`config.mk`:
```
export PLATFORM = asap7
export DESIGN_NAME = instr_fetch_unit
export DESIGN_NICKNAME = d
export VERILOG_FILES = /design/src/rtl/riscv_fetch_pkg.sv /design/src/rtl/ifetch_timer.sv /design/src/rtl/instr_fetch_unit.sv
export SDC_FILE = /design/constraint.sdc
export NUM_CORES = 1
export LEC_CHECK = 0
export ABC_AREA = 1
export BUFFER_PORTS_ARGS = -buffer_cell BUFx2_ASAP7_75t_R
export CAP_MARGIN = 10
export CORE_MARGIN = 1.2
export CORE_UTILIZATION = 30
export CORNER = BC
export DETAILED_ROUTE_END_ITERATION = 16
export PLACE_DENSITY_LB_ADDON = 0.3
export SLEW_MARGIN = 20
export SYNTH_ARGS = -nofsm -noshare
export SYNTH_HDL_FRONTEND = slang
export SYNTH_SLANG_ARGS = --single-unit
```
`constraint.sdc`:
```
# times in ps, capacitances in fF
create_clock -name clk -period 240 [get_ports clk]
set_clock_uncertainty 15 [all_clocks]
set_input_delay 24 -clock clk [delete_from_list [all_inputs] [get_ports clk]]
set_output_delay 24 -clock clk [all_outputs]
set_load 5 [all_outputs]
```
`src/rtl/riscv_fetch_pkg.sv`:
```
`default_nettype none
// ============================================================================
// riscv_fetch_pkg : shared state encoding, error causes and default reset PC
// Rev 1.0
// ============================================================================
package riscv_fetch_pkg;

   typedef enum logic [1:0] {
      S_IDLE = 2'd0,
      S_REQ  = 2'd1,
      S_DONE = 2'd2,
      S_ERR  = 2'd3
   } fetch_state_e;

   localparam logic [1:0]  ERR_NONE     = 2'b00;
   localparam logic [1:0]  ERR_MISALIGN = 2'b01;
   localparam logic [1:0]  ERR_TIMEOUT  = 2'b10;

   localparam logic [31:0] DEF_RESET_PC = 32'h0000_0000;

endpackage
`default_nettype wire

```
`src/rtl/ifetch_timer.sv`:
```
`default_nettype none
// ============================================================================
// ifetch_timer : down-counter that flags expiry on the CYCLES-th run cycle
// Rev 1.0
// ============================================================================
module ifetch_timer #(
   parameter int unsigned CYCLES = 16
) (
   input  logic clk,
   input  logic rst,
   input  logic load_i,
   input  logic run_i,
   output logic expire_o
);

   localparam int unsigned W        = (CYCLES > 2) ? $clog2(CYCLES) : 1;
   localparam logic [W-1:0] LOAD_VAL = W'(CYCLES - 1);

   logic [W-1:0] cnt_q;

   always_ff @(posedge clk) begin
      if (rst) begin
         cnt_q <= '0;
      end else if (load_i) begin
         cnt_q <= LOAD_VAL;
      end else if (run_i && (cnt_q != '0)) begin
         cnt_q <= cnt_q - 1'b1;
      end
   end

   // Reload value is CYCLES-1, so zero is reached on the CYCLES-th run cycle.
   assign expire_o = run_i && (cnt_q == '0);

endmodule
`default_nettype wire

```
`src/rtl/instr_fetch_unit.sv`:
```
`default_nettype none
// ============================================================================
// instr_fetch_unit : multicycle PC/fetch stage feeding the instruction register
// Optional request timeout: define IFETCH_TIMEOUT_EN.          Rev 1.0
// ============================================================================
module instr_fetch_unit
   import riscv_fetch_pkg::*;
#(
   parameter logic [31:0] RESET_PC    = DEF_RESET_PC,
   parameter int unsigned TIMEOUT_CYC = 16
) (
   input  logic        clk,
   input  logic        rst,
   input  logic        fetch_req,
   input  logic        pc_wr,
   input  logic [31:0] pc_next,
   output logic        im_req,
   output logic [31:0] im_addr,
   input  logic        im_ack,
   input  logic [31:0] im_rdata,
   output logic [31:0] im_dout,
   output logic        IRWr,
   output logic [31:0] pc,
   output logic [31:0] pc_plus4,
   output logic        fetch_busy,
   output logic        fetch_err,
   output logic [1:0]  err_cause
);

   fetch_state_e state_q;
   logic [31:0]  pc_q;
   logic [31:0]  dout_q;
   logic [31:0]  pend_pc_q;
   logic         pend_q;
   logic [1:0]   cause_q;
   logic         tmo_expire;
   logic [31:0]  idle_pc_d;

   if (TIMEOUT_CYC < 2) begin : g_timeout_range
      $error("TIMEOUT_CYC must be >= 2");
   end

`ifdef IFETCH_TIMEOUT_EN
   if (1) begin : g_timer
      ifetch_timer #(
         .CYCLES (TIMEOUT_CYC)
      ) u_timer (
         .clk      (clk),
         .rst      (rst),
         .load_i   (state_q != S_REQ),
         .run_i    (state_q == S_REQ),
         .expire_o (tmo_expire)
      );
   end
`else
   assign tmo_expire = 1'b0;
`endif

   // A redirect in the same cycle as fetch_req wins; alignment is judged on it.
   assign idle_pc_d = pc_wr ? pc_next : pc_q;

   always_ff @(posedge clk) begin
      if (rst) begin
         state_q   <= S_IDLE;
         pc_q      <= RESET_PC;
         dout_q    <= 32'h0;
         pend_q    <= 1'b0;
         pend_pc_q <= 32'h0;
         cause_q   <= ERR_NONE;
      end else begin
         case (state_q)
            S_IDLE: begin
               pc_q <= idle_pc_d;
               if (fetch_req) begin
                  if (idle_pc_d[1:0] != 2'b00) begin
                     cause_q <= ERR_MISALIGN;
                     state_q <= S_ERR;
                  end else begin
                     cause_q <= ERR_NONE;
                     state_q <= S_REQ;
                  end
               end
            end
            S_REQ: begin
               if (im_ack) begin
                  dout_q  <= im_rdata;
                  state_q <= S_DONE;
               end else if (tmo_expire) begin
                  cause_q <= ERR_TIMEOUT;
                  state_q <= S_ERR;
               end
               // PC must stay stable under im_addr, so redirects wait in pend.
               if (!im_ack && tmo_expire) begin
                  pend_q <= 1'b0;
               end else if (pc_wr) begin
                  pend_q    <= 1'b1;
                  pend_pc_q <= pc_next;
               end
            end
            S_DONE: begin
               pc_q    <= pend_q ? pend_pc_q : (pc_wr ? pc_next : pc_q + 32'd4);
               pend_q  <= 1'b0;
               state_q <= S_IDLE;
            end
            default: begin
               state_q <= S_IDLE;
            end
         endcase
      end
   end

   assign im_req     = (state_q == S_REQ);
   assign im_addr    = pc_q;
   assign im_dout    = dout_q;
   assign IRWr       = (state_q == S_DONE);
   assign pc         = pc_q;
   assign pc_plus4   = pc_q + 32'd4;
   assign fetch_busy = (state_q == S_REQ) || (state_q == S_DONE);
   assign fetch_err  = (state_q == S_ERR);
   assign err_cause  = cause_q;

endmodule
`default_nettype wire

```
# Word-level counts from Yosys, hierarchy flattened
# Index checks and enable logic that the tools add are counted.
op_classes:
  n_addsub: 1
  mul: 0
  div: 0
  order_cmp: 0
  n_eq_ne: 7
  shifts: 0
  mux: 11
  bitwise_logic: 0
  n_reduce_logical: 11
ops:
  columns: ["operator", "count"]
  rows:
  - ["32-bit 2-to-1 mux", 3]
  - ["32-bit one-hot mux with 2 select lines", 1]
  - ["32-bit by 3-bit adder with 32-bit output, second input constant", 1]
  - ["2-bit AND reduction", 6]
  - ["2-bit 2-to-1 mux", 3]
  - ["2-bit != test, second input constant", 3]
  - ["2-bit nonzero test", 3]
  - ["2-bit == test, second input constant", 2]
  - ["2-bit one-hot mux with 2 select lines", 1]
  - ["2-bit by 1-bit == test with 1-bit output, second input constant", 1]
  - ["2-bit zero test", 1]
  - ["1-bit 2-to-1 mux", 2]
  - ["2-bit by 1-bit != test with 1-bit output, second input constant", 1]
  - ["1-bit one-hot mux with 2 select lines", 1]
  - ["1-bit logical OR", 1]
word_totals:
  register_bits: 101
  latch_bits: 0
  mem_bits_rw: 0
  mem_bits_ro: 0
  inputBits: 69
  out_inout_bits: 134
  word_cells: 37
  memories: 0

# Logic depth before layout (Yosys ltp)
# Gate-level depths: netlist of run 1.
logic_depth:
  word_depth: 5
  depth_mapped: 11
  mapped_depth_nobuf: 10

# Least setup slack after synthesis of run 1
# OpenSTA, ideal clock, no wires.
synth_timing:
  kind: "reg-to-output"
  start: "reg pc_q[2] (netlist: im_addr[2])"
  end: "out pc_plus4[31]"
  t_arrival_ps: 197.5
  t_required_ps: 201.0
  setup_slack_ps: 3.5
  path_stages_with_launch: 9
  path_buffers: 0
  cell_sequence: "DFFHQNx1 > NOR2x2 > NAND2x2 > NOR2x1 > NAND2x1 > INVx1 > NAND2x1 > NOR2x1 > OR2x2"
synth_between:
  elab_chain_len: 1
synth_rtl:
  columns: ["element", "line_no", "rtl"]
  rows:
  - ["start, declared", "instr_fetch_unit.sv:31", "logic [31:0] pc_q;"]
  - ["start signal, assigned", "instr_fetch_unit.sv:73", "pc_q <= idle_pc_d;"]
  - ["start signal, assigned", "instr_fetch_unit.sv:101", "pc_q <= pend_q ? pend_pc_q : (pc_wr ? pc_next : pc_q + 32'd4);"]
  - ["32-bit by 3-bit adder with 32-bit output", "instr_fetch_unit.sv:117", "assign pc_plus4 = pc_q + 32'd4;"]
  - ["end, declared", "instr_fetch_unit.sv:24", "output logic [31:0] pc_plus4,"]
# Every way passes these cells.

# Final worst setup path of run 1
layout_timing:
  start: "reg pc_q[2] (netlist: im_addr[2])"
  end: "out pc_plus4[13]"
# Same word-level chain as after synthesis.

==> impl_metrics.ini, run 1 <==
[drt]
first_pass_iters = 4
wl_per_cell_um = 1.97
viasPerCell = 6.16
vias = 7875
wl_um = 2510
drc = 0
first_iter_violations = 144
antenna_left = 0

[global_routing]
grt_usage = 0.0774
first_global_vias = 7519
grt_overflow = 0
grt_max_degree = 54
grt_pass1_wl_um = 3830

[clock_tree]
cts_buffers = 9
cts_max_level = 3
clk_path_buf_depth = 2
path_clk_slew_ps = 23
cts_tree = built
cts_sinks = 100
clock_latency_ps = 51
cts_root_buf = BUFx4

[sta]
slew_headroom = 0.648
final-setup-viol-count = 25
slew_violations = 0
rsz0062_at_grt = true
period_needed_ps = 276
tns_ps = -623
postLayoutSetupSlackWorst_ps = -35.6
fmax_mhz = 3630
worst_pin_slew_ps = 113
hold_viol = 0
final.period_utilization = 1.15

[critical_path]
crit_path_max_incr_delay_ps = 48
arrival_ps = 237
timing.critical_path.fanout_max = 5
worst-path-buf-inv = 3
crit_required_ps = 201
critical_path.cell_chain = NOR2x2 -> BUFx6f -> NAND2x2 -> NOR2x2 -> NAND2x2 -> BUFx3 -> XOR2x2 -> BUFx6f
cp-end-kind = output port
cp-start-kind = register
critPathTopFamily = simple AND/OR/NAND/NOR gates
slowest_stage = DFFHQNx1
setup.worst_path.class = reg2out

[final_layout]
mostFrequentLayoutCells = 369 x BUFx2, 116 x NAND2x1, 110 x INVx1, 94 x DFFHQNx1, 72 x BUFx3
area_growth_pct = 42.5
n_antenna_cell = 0
fill_cells = 1447
layout_commonest_cell = BUFx2
drive_gt1_frac = 0.584
nNetsFinal = 1218

[yosys]
synth_xor_area_frac = 0.0310
syn_nets = 818
synth_compound_area_frac = 0.275
netlist.area_leader.share = 0.331
netlist_instances = 749
syn_area_um2 = 88.1
ys_ff_latch = 100
ys_types = 28
synth_area_leaders = DFFHQNx1 33%, NAND2x1 12%, OA211x2 8.6%, INVx1 5.6%, OA21x2 5.4%
yosys.area_share.simple = 0.233
synth_comb_area_leader = compound AO/OA/AOI/OAI gates
synth_top_cell_by_area = DFFHQNx1
ys_warn_count = 1
seq_area_frac_synth = 0.331
syn_area_per_cell_um2 = 0.118
synth_adder_area_share = 0

[power]
peakVddDrop_mv = 3.98
leakage_nw = 79.9
powerDensity_nw_per_um2 = 15300

[die]
die-height_um = 19.5
row_count = 62
die_w_um = 19.5
ios = 203
die-area_um2 = 382
core_um2 = 286
initial_core_util = 0.308

[job]
maxCapViolCount = 0

[run_status]
violations = setup timing
outcome = finished with violations

[placed_design]
port_buffers = 201
place.gp.congestion = 0.542
pre_cts_ws_ps = 15.4
dp_hpwl_um = 1810

[hold_path]
hold_path_class = in2reg
[layer usage]
metal | track usage | routed length [µm] | up-vias
M6 | 0 | 0 | 0
M7 | 0 | 0 | -
M2 | 0.171 | 997 | 4165
M3 | 0.149 | 1150 | 435
M4 | 0.0403 | 280 | 88
M1 | - | - | 3187
M5 | 0.0174 | 81 | 0
[where the power goes]
part,total (mW),internal [mW],switching [mW]
Clock,0.406,0.164,0.242
Combinational,0.758,0.353,0.405
Sequential,0.752,0.703,0.0488
Total,1.92,1.22,0.696
[through the flow]
step | utilization | hold WS (ps) | power, mW | area (µm²) | instances
2_1_floorplan | - | 13.5 | 1.26 | 88.1 | 749
3_3_place_gp | 0.362 | 29.2 | 1.41 | 104 | 1028
3_5_place_dp | 0.362 | 29.3 | 1.41 | 104 | 1028
4_1_cts | 0.432 | 0.0951 | 1.91 | 124 | 1260
5_1_grt | 0.440 | 0.179 | 1.97 | 126 | 1278
6_report | 0.440 | 1.90 | 1.92 | 126 | 1278
[synthesized netlist by cell type]
library cell,number
NOR2x1,51
NAND2x1,123
NOR2x2,8
NAND2x2,5
INVx2,3
OAI22x1,1
BUFx2,65
OA21x2,47
XOR2x2,17
TIELOx1,1
AOI21x1,30
BUFx6f,3
OR2x2,5
INVx1,112
OAI21x1,19
NOR3x1,1
AND2x2,21
DFFHQNx1,100
AND3x1,6
AO32x1,3
BUFx3,11
OA211x2,65
AO21x1,25
AO22x1,2
AOI221x1,5
AO221x1,15
INVx3,2
NAND3x1,3
[area by class of cell]
type | instances | area [µm²] | share of cell area
clock buffer | 11 | 1.39 | 0.0110
timing repair buffer | 468 | 37.1 | 0.295
tie | 1 | 0.0437 | 0.000348
multi-input combinational | 452 | 48.2 | 0.384
inverter | 117 | 5.25 | 0.0418
sequential | 100 | 29.2 | 0.233
clock inverter | 5 | 0.700 | 0.00557
tap | 124 | 3.62 | 0.0288
[flip-flops by register name (all words and copies together) (netlist names)]
signal,flops
err_cause,1
state_q,2
pend_pc_q,32
pend_q,1
im_addr,32
im_dout,32
[final timing paths]
| kind | start | slack (ps) | end | depth (start not counted) |
|---|---|---|---|---|
| hold / removal | pc_next[23] | 2 | pend_pc_q[23] | 4 |
| hold reg to reg | err_cause[0] | 38 | err_cause[0] | 2 |
| setup / recovery | im_addr[2] | -36 | pc_plus4[13] | 8 |
| setup reg to reg | im_addr[2] | 0.6 | im_addr[26] | 13 |
[logic make-up (layout without fill, tap and decap cells)]
kind of cell           count (synthesis)  count (layout)
flip-flops                           100             100
other                                  1               1
AO/OA/AOI/OAI                        212             212
buffers and inverters                196             601
XOR/XNOR                              17              17
AND/OR/NAND/NOR                      223             223
[worst min-delay path, cell delays in order]
cell,delay (ps)
BUFx2,11
BUFx2,12
BUFx2,13
OA211x2,21
[timing repair]
action,CTS,global route
gates resized for setup,68,12
endpoints found under the hold margin,99,6
pin swaps,30,20
setup buffers,27,14
endpoints found under the setup margin,25,28
hold buffers,189,5
(Power assumes the default switching activity.)
==> inputs of run 2 (changes only) <==
--- a/config.mk
+++ b/config.mk
@@ -13,7 +13,9 @@
 export CORNER = BC
 export DETAILED_ROUTE_END_ITERATION = 16
 export PLACE_DENSITY_LB_ADDON = 0.3
+export RECOVER_POWER = 50
 export SLEW_MARGIN = 20
 export SYNTH_ARGS = -nofsm -noshare
 export SYNTH_HDL_FRONTEND = slang
 export SYNTH_SLANG_ARGS = --single-unit
+export TNS_END_PERCENT = 50
==> run 2 against run 1 <==
Net effect:
- the flow still finishes with violations (setup timing)
- final cell count fell by 0.31%
- setup slack improved by 0.63 ps
- die area did not move
- design area fell by 0.78%
- utilization fell by 0.34 points
- clock-buffer cell count did not move
- sequential share of layout area rose by 0.16 points
- sequential cell count did not move
- power fell by 0.46%
- first-iteration DRC count rose by 22%
- combinational power fell by 1%
- largest power group is now sequential cells
==> impl_metrics.ini, run 2 (synthesis gave the netlist of run 1 again) <==
[critical_path]
critical_path.cell_chain = NOR2x2 -> BUFx6f -> NAND2x2 -> NOR2x2 -> NAND2x2 -> OR2x2 -> XOR2x2 -> BUFx6f
cp-end-kind = output port
r2r_cells = 13
crit_path_max_incr_delay_ps = 48
arrival_ps = 236
timing.critical_path.fanout_max = 5
worst-path-buf-inv = 2
path_depth = 8
setup.worst_path.class = reg2out
crit_required_ps = 201
ff2ff_setup_slack_ps = -0.7
slowest_stage = DFFHQNx1
critPathTopFamily = simple AND/OR/NAND/NOR gates
worstReg2RegEnd = im_addr[26]
cp-start-kind = register
timing.rr.start = im_addr[2]

[placed_design]
place.gp.congestion = 0.542
placed_cell_area_um2 = 104
dp_cells = 1028
dp_hpwl_um = 1810
port_buffers = 201

[clock_tree]
path_clk_slew_ps = 23
clock_latency_ps = 51
cts_tree = built
cts_root_buf = BUFx4
cts_max_level = 3
cts_buffers = 9
clk_path_buf_depth = 2
cts_sinks = 100

[sta]
worst_pin_slew_ps = 113
final-setup-viol-count = 25
slew_violations = 0
whs_ps = 2.02
tns_ps = -627
hold_viol = 0
rsz0062_at_grt = true
slew_headroom = 0.646
postLayoutSetupSlackWorst_ps = -35.0
final.period_utilization = 1.15
period_needed_ps = 275
fmax_mhz = 3640

[global_routing]
grt_overflow = 0
grt_pass1_wl_um = 3830
grt_max_degree = 54
grt_usage = 0.0775
first_global_vias = 7519

[power]
powerDensity_nw_per_um2 = 15300
peakVddDrop_mv = 3.97
leakage_nw = 78.2
fin_total_pwr_mw = 1.91

[final_layout]
mostFrequentLayoutCells = 382 x BUFx2, 117 x NAND2x1, 111 x INVx1, 96 x DFFHQNx1, 65 x OA211x2
multi_input_comb_area_um2 = 48.2
n_antenna_cell = 0
drive_gt1_frac = 0.579
fill_cells = 1454
fin_area_um2 = 125
layout_commonest_cell = BUFx2
finalNonFillerCells = 1274
nNetsFinal = 1214
regArea_um2 = 29.2
area_growth_pct = 41.4

[hold_path]
min_to = pend_pc_q[23]
worstHoldPathCells = 4
hold_start = pc_next[23]
hold_path_class = in2reg

[run_status]
outcome = finished with violations
violations = setup timing

[drt]
first_pass_iters = 4
wl_per_cell_um = 1.97
antenna_left = 0
wl_um = 2510
first_iter_violations = 176
viasPerCell = 6.14
vias = 7818
drc = 0

[die]
initial_core_util = 0.308
core_um2 = 286
die-area_um2 = 382
row_count = 62
die_w_um = 19.5
ios = 203
die-height_um = 19.5

[job]
maxCapViolCount = 0
## run 2: cell count changes in the layout (fill, tap and decap cells not counted), moves of 2 or more
cell      before  now
BUFx2        369  382
BUFx3         72   60
BUFx6f        25   19
DFFHQNx1      94   96
DFFHQNx2       6    4
## run 2: per-layer routing
metal / up-vias / global-route usage / wire, µm
M1: 3179 / - / -
M2: 4131 / 0.171 / 998
M3: 426 / 0.149 / 1150
M4: 82 / 0.0400 / 280
M5: 0 / 0.0174 / 79
M6: 0 / 0 / 0
M7: - / 0 / 0
## run 2: worst max-delay path by stage
stage                start           end  slack [ps]
6_report        im_addr[2]  pc_plus4[21]         -35
5_1_grt         im_addr[3]  pc_plus4[21]         -45
4_1_cts         im_addr[5]  pc_plus4[26]         -34
3_5_place_dp    im_addr[5]  pc_plus4[20]          15
3_3_place_gp   im_addr[19]  pc_plus4[28]          17
2_1_floorplan   im_addr[2]  pc_plus4[31]           3
## run 2: power by group
| part | leakage (nW) | switching [mW] | internal (mW) |
|---|---|---|---|
| logic | 60.2 | 0.403 | 0.347 |
| registers | 16.5 | 0.0482 | 0.703 |
| clock network | 1.53 | 0.243 | 0.164 |
| total | 78.2 | 0.694 | 1.21 |
## run 2: through the flow
| stage | setup slack [ps] | utilization |
|---|---|---|
| final | -35.0 | 0.436 |
| after global routing | -45.0 | 0.436 |
| after CTS | -34.1 | 0.431 |
| after detailed placement | 15.4 | 0.362 |
| after global placement | 16.7 | 0.362 |
| after floorplan | 3.46 | - |
## run 2: final cells by class
| cell class | count | area share |
|---|---|---|
| clock buffers | 11 | 0.0111 |
| clock inverters | 5 | 0.00562 |
| repair buffers | 464 | 0.291 |
| inverters | 117 | 0.0419 |
| flip-flops and latches | 100 | 0.235 |
| well taps | 124 | 0.0290 |
| multi-input cells | 452 | 0.387 |
| tie cells | 1 | 0.000351 |
## run 2: worst register-to-register path, stage delays in order (launching register included)
cell and delay [ps]:
DFFHQNx1 48, NOR2x2 17, NAND2x2 15, BUFx6f 16
NOR2x2 17, NAND2x2 24, NOR2x1 12, NAND2x1 13
BUFx3 15, BUFx3 12, AOI21x1 8, OAI21x1 12
AOI21x1 8, BUFx2 14
## run 2: repair_timing
action                                  CTS  global route
setup buffers                            26            10
hold endpoints to repair                 99             6
gates resized for setup                  59            12
hold buffers                            189             5
pin swaps                                27            17
endpoints found under the setup margin   25            28
==> inputs of run 3 (changes only) <==
--- a/config.mk
+++ b/config.mk
@@ -5,10 +5,8 @@
 export SDC_FILE = /design/constraint.sdc
 export NUM_CORES = 1
 export LEC_CHECK = 0
-export ABC_AREA = 1
 export BUFFER_PORTS_ARGS = -buffer_cell BUFx2_ASAP7_75t_R
 export CAP_MARGIN = 10
-export CORE_MARGIN = 1.2
 export CORE_UTILIZATION = 30
 export CORNER = BC
 export DETAILED_ROUTE_END_ITERATION = 16
==> run 3 against run 2 <==
Net effect:
- the run still ends with setup timing unresolved
- critical path depth decreased by 1
- highest routed layer unchanged
- power increased by 0.28%
- clock-buffer cell count is 2 higher
- via count rose by 1.7%
- register-to-register slack worse by 12 ps
- largest power group unchanged
- global-route usage rose by 0.54 points
- final cell count fell by 5.6%
- largest cell class unchanged
==> impl_metrics.ini, run 3 <==
[clock_tree]
clk_path_buf_depth = 2
path_clk_slew_ps = 24
cts_tree = built
cts_sinks = 100
cts_buffers = 9
clock_latency_ps = 51
cts_max_level = 3
cts_root_buf = BUFx4

[power]
fin_total_pwr_mw = 1.91
peakVddDrop_mv = 4.83
leakage_nw = 82.2
powerDensity_nw_per_um2 = 16000
clkPwrFrac = 0.259
seq_power_share = 0.379
pwr-share-comb = 0.361
power.switching_mw = 0.630
p_int_mw = 1.28
swShare = 0.329

[yosys]
ys_ff_latch = 100
synth_top_cell_by_area = DFFHQNx1
syn_area_per_cell_um2 = 0.118
ys.flop_type = DFFHQNx1
netlist.area_leader.share = 0.349
netlist_instances = 705
ys_types = 34
seq_area_frac_synth = 0.349
ys_warn_count = 1
async_flop_share = 0
syn_area_um2 = 83.5
synth_area_leaders = DFFHQNx1 35%, OA211x2 11%, AO21x1 7.2%, BUFx2 7.0%, OA21x2 5.7%
syn_nets = 774
synthTopCellsByCount = 100 x DFFHQNx1, 100 x INVx1, 82 x OA211x2

[critical_path]
setup.worst_path.class = reg2out
crit_path_end = pc_plus4[22]
crit_path_max_incr_delay_ps = 40
crit_required_ps = 201
cp-start-kind = register
worstReg2RegEnd = im_addr[26]
critical_path.cell_chain = OR5x1 -> BUFx6f -> OR3x2 -> OR2x6 -> OR3x2 -> OA21x2 -> BUFx6f
crit_start = im_addr[6]
ff2ff_setup_slack_ps = -13
timing.rr.start = im_addr[6]
slowest_stage = DFFHQNx1
r2r_cells = 9
arrival_ps = 259
timing.critical_path.fanout_max = 7
cp-end-kind = output port

[sta]
rsz0062_at_grt = true
tns_ps = -1169
postLayoutSetupSlackWorst_ps = -57.9
period_needed_ps = 298
slew_violations = 0
worst_pin_slew_ps = 106
final.period_utilization = 1.24
hold_viol = 0
fmax_mhz = 3360
slew_headroom = 0.667
final-setup-viol-count = 36
whs_ps = 2.51

[placed_design]
placed_cell_area_um2 = 100
dp_hpwl_um = 1670
place.gp.congestion = 0.546
port_buffers = 201

[final_layout]
drive_gt1_frac = 0.600
fill_cells = 1476
area_growth_pct = 42.9
n_antenna_cell = 0
layout_commonest_cell = BUFx2
nNetsFinal = 1145
multi_input_comb_area_um2 = 43.4
fin_area_um2 = 119
regArea_um2 = 29.2
mostFrequentLayoutCells = 369 x BUFx2, 99 x INVx1, 98 x DFFHQNx1, 82 x OA211x2, 69 x AO21x1

[drt]
wl_um = 2430
drc = 0
antenna_left = 0
wl_per_cell_um = 2.02
viasPerCell = 6.61
vias = 7952
first_pass_iters = 4
first_iter_violations = 196

[die]
row_count = 61
core_um2 = 274
die-height_um = 18.7
die-area_um2 = 349
die_w_um = 18.7
initial_core_util = 0.305
ios = 203

[hold_path]
worstHoldPathCells = 4
hold_path_class = in2reg

[global_routing]
grt_usage = 0.0829
grt_max_degree = 56
grt_overflow = 0
grt_pass1_wl_um = 3710
first_global_vias = 7553

[job]
maxCapViolCount = 0

[run_status]
violations = setup timing
outcome = finished with violations
## run 3: how the worst min path moves through the flow
stage | startpoint | slack (ps) | endpoint
2_1_floorplan | im_rdata[0] | 20 | im_dout[0]
3_3_place_gp | im_addr[1] | 28 | im_addr[1]
3_5_place_dp | im_addr[1] | 28 | im_addr[1]
4_1_cts | pc_next[28] | 0.6 | pend_pc_q[28]
5_1_grt | pc_next[28] | 0.2 | pend_pc_q[28]
6_report | pc_next[26] | 3 | pend_pc_q[26]
## run 3: power by group through the flow
stage | registers [mW] | logic [mW] | clock network (mW)
floorplan | 0.754 | 0.450 | 0
global placement | 0.751 | 0.600 | 0
detailed placement | 0.751 | 0.599 | 0
CTS | 0.726 | 0.695 | 0.501
global route | 0.729 | 0.718 | 0.518
finish | 0.726 | 0.691 | 0.496
## run 3: worst max-delay path: cells and delay by family (launching register included)
| family | cells | cell delay, ps |
|---|---|---|
| AND/OR/NAND/NOR | 4 | 117 |
| flip-flops | 1 | 40 |
| buffers and inverters | 2 | 31 |
| AO/OA/AOI/OAI | 1 | 17 |
## run 3: layout make-up
type | instances | area share
clock buffers | 13 | 0.0180
clock inverters | 3 | 0.00452
inverters | 100 | 0.0368
multi-input cells | 415 | 0.364
flip-flops and latches | 100 | 0.244
well taps | 122 | 0.0298
tie cells | 1 | 0.000366
repair buffers | 449 | 0.302
## run 3: per-layer routing
layer | routed length (µm) | part of all wire | global-route usage
M6 | 0 | 0 | 0
M7 | 0 | 0 | 0
M4 | 211 | 0.087 | 0.0207
M5 | 133 | 0.055 | 0.0323
M2 | 932 | 0.38 | 0.185
M3 | 1160 | 0.47 | 0.167
## run 3: cell families after synthesis
| family | count (synthesis) | share of synthesized area |
|---|---|---|
| AND/OR/NAND/NOR | 162 | 0.179 |
| flip-flops | 100 | 0.349 |
| XOR/XNOR | 20 | 0.0384 |
| other | 1 | 0.000524 |
| buffers and inverters | 189 | 0.135 |
| AO/OA/AOI/OAI | 233 | 0.298 |
## run 3: repair_timing
item	4_1_cts	5_1_grt
hold endpoints to repair	88	0
resized for setup	78	9
setup buffers	6	6
pin swaps	21	11
endpoints found under the setup margin	32	51
hold buffers	184	0
## run 3: through the flow
stage	utilization	setup slack, ps	cells
3_3_place_gp	0.366	-7.22	993
4_1_cts	0.435	-60.6	1199
3_5_place_dp	0.366	-7.80	993
2_1_floorplan	-	-29.7	705
5_1_grt	0.436	-65.4	1203
6_report	0.436	-57.9	1203
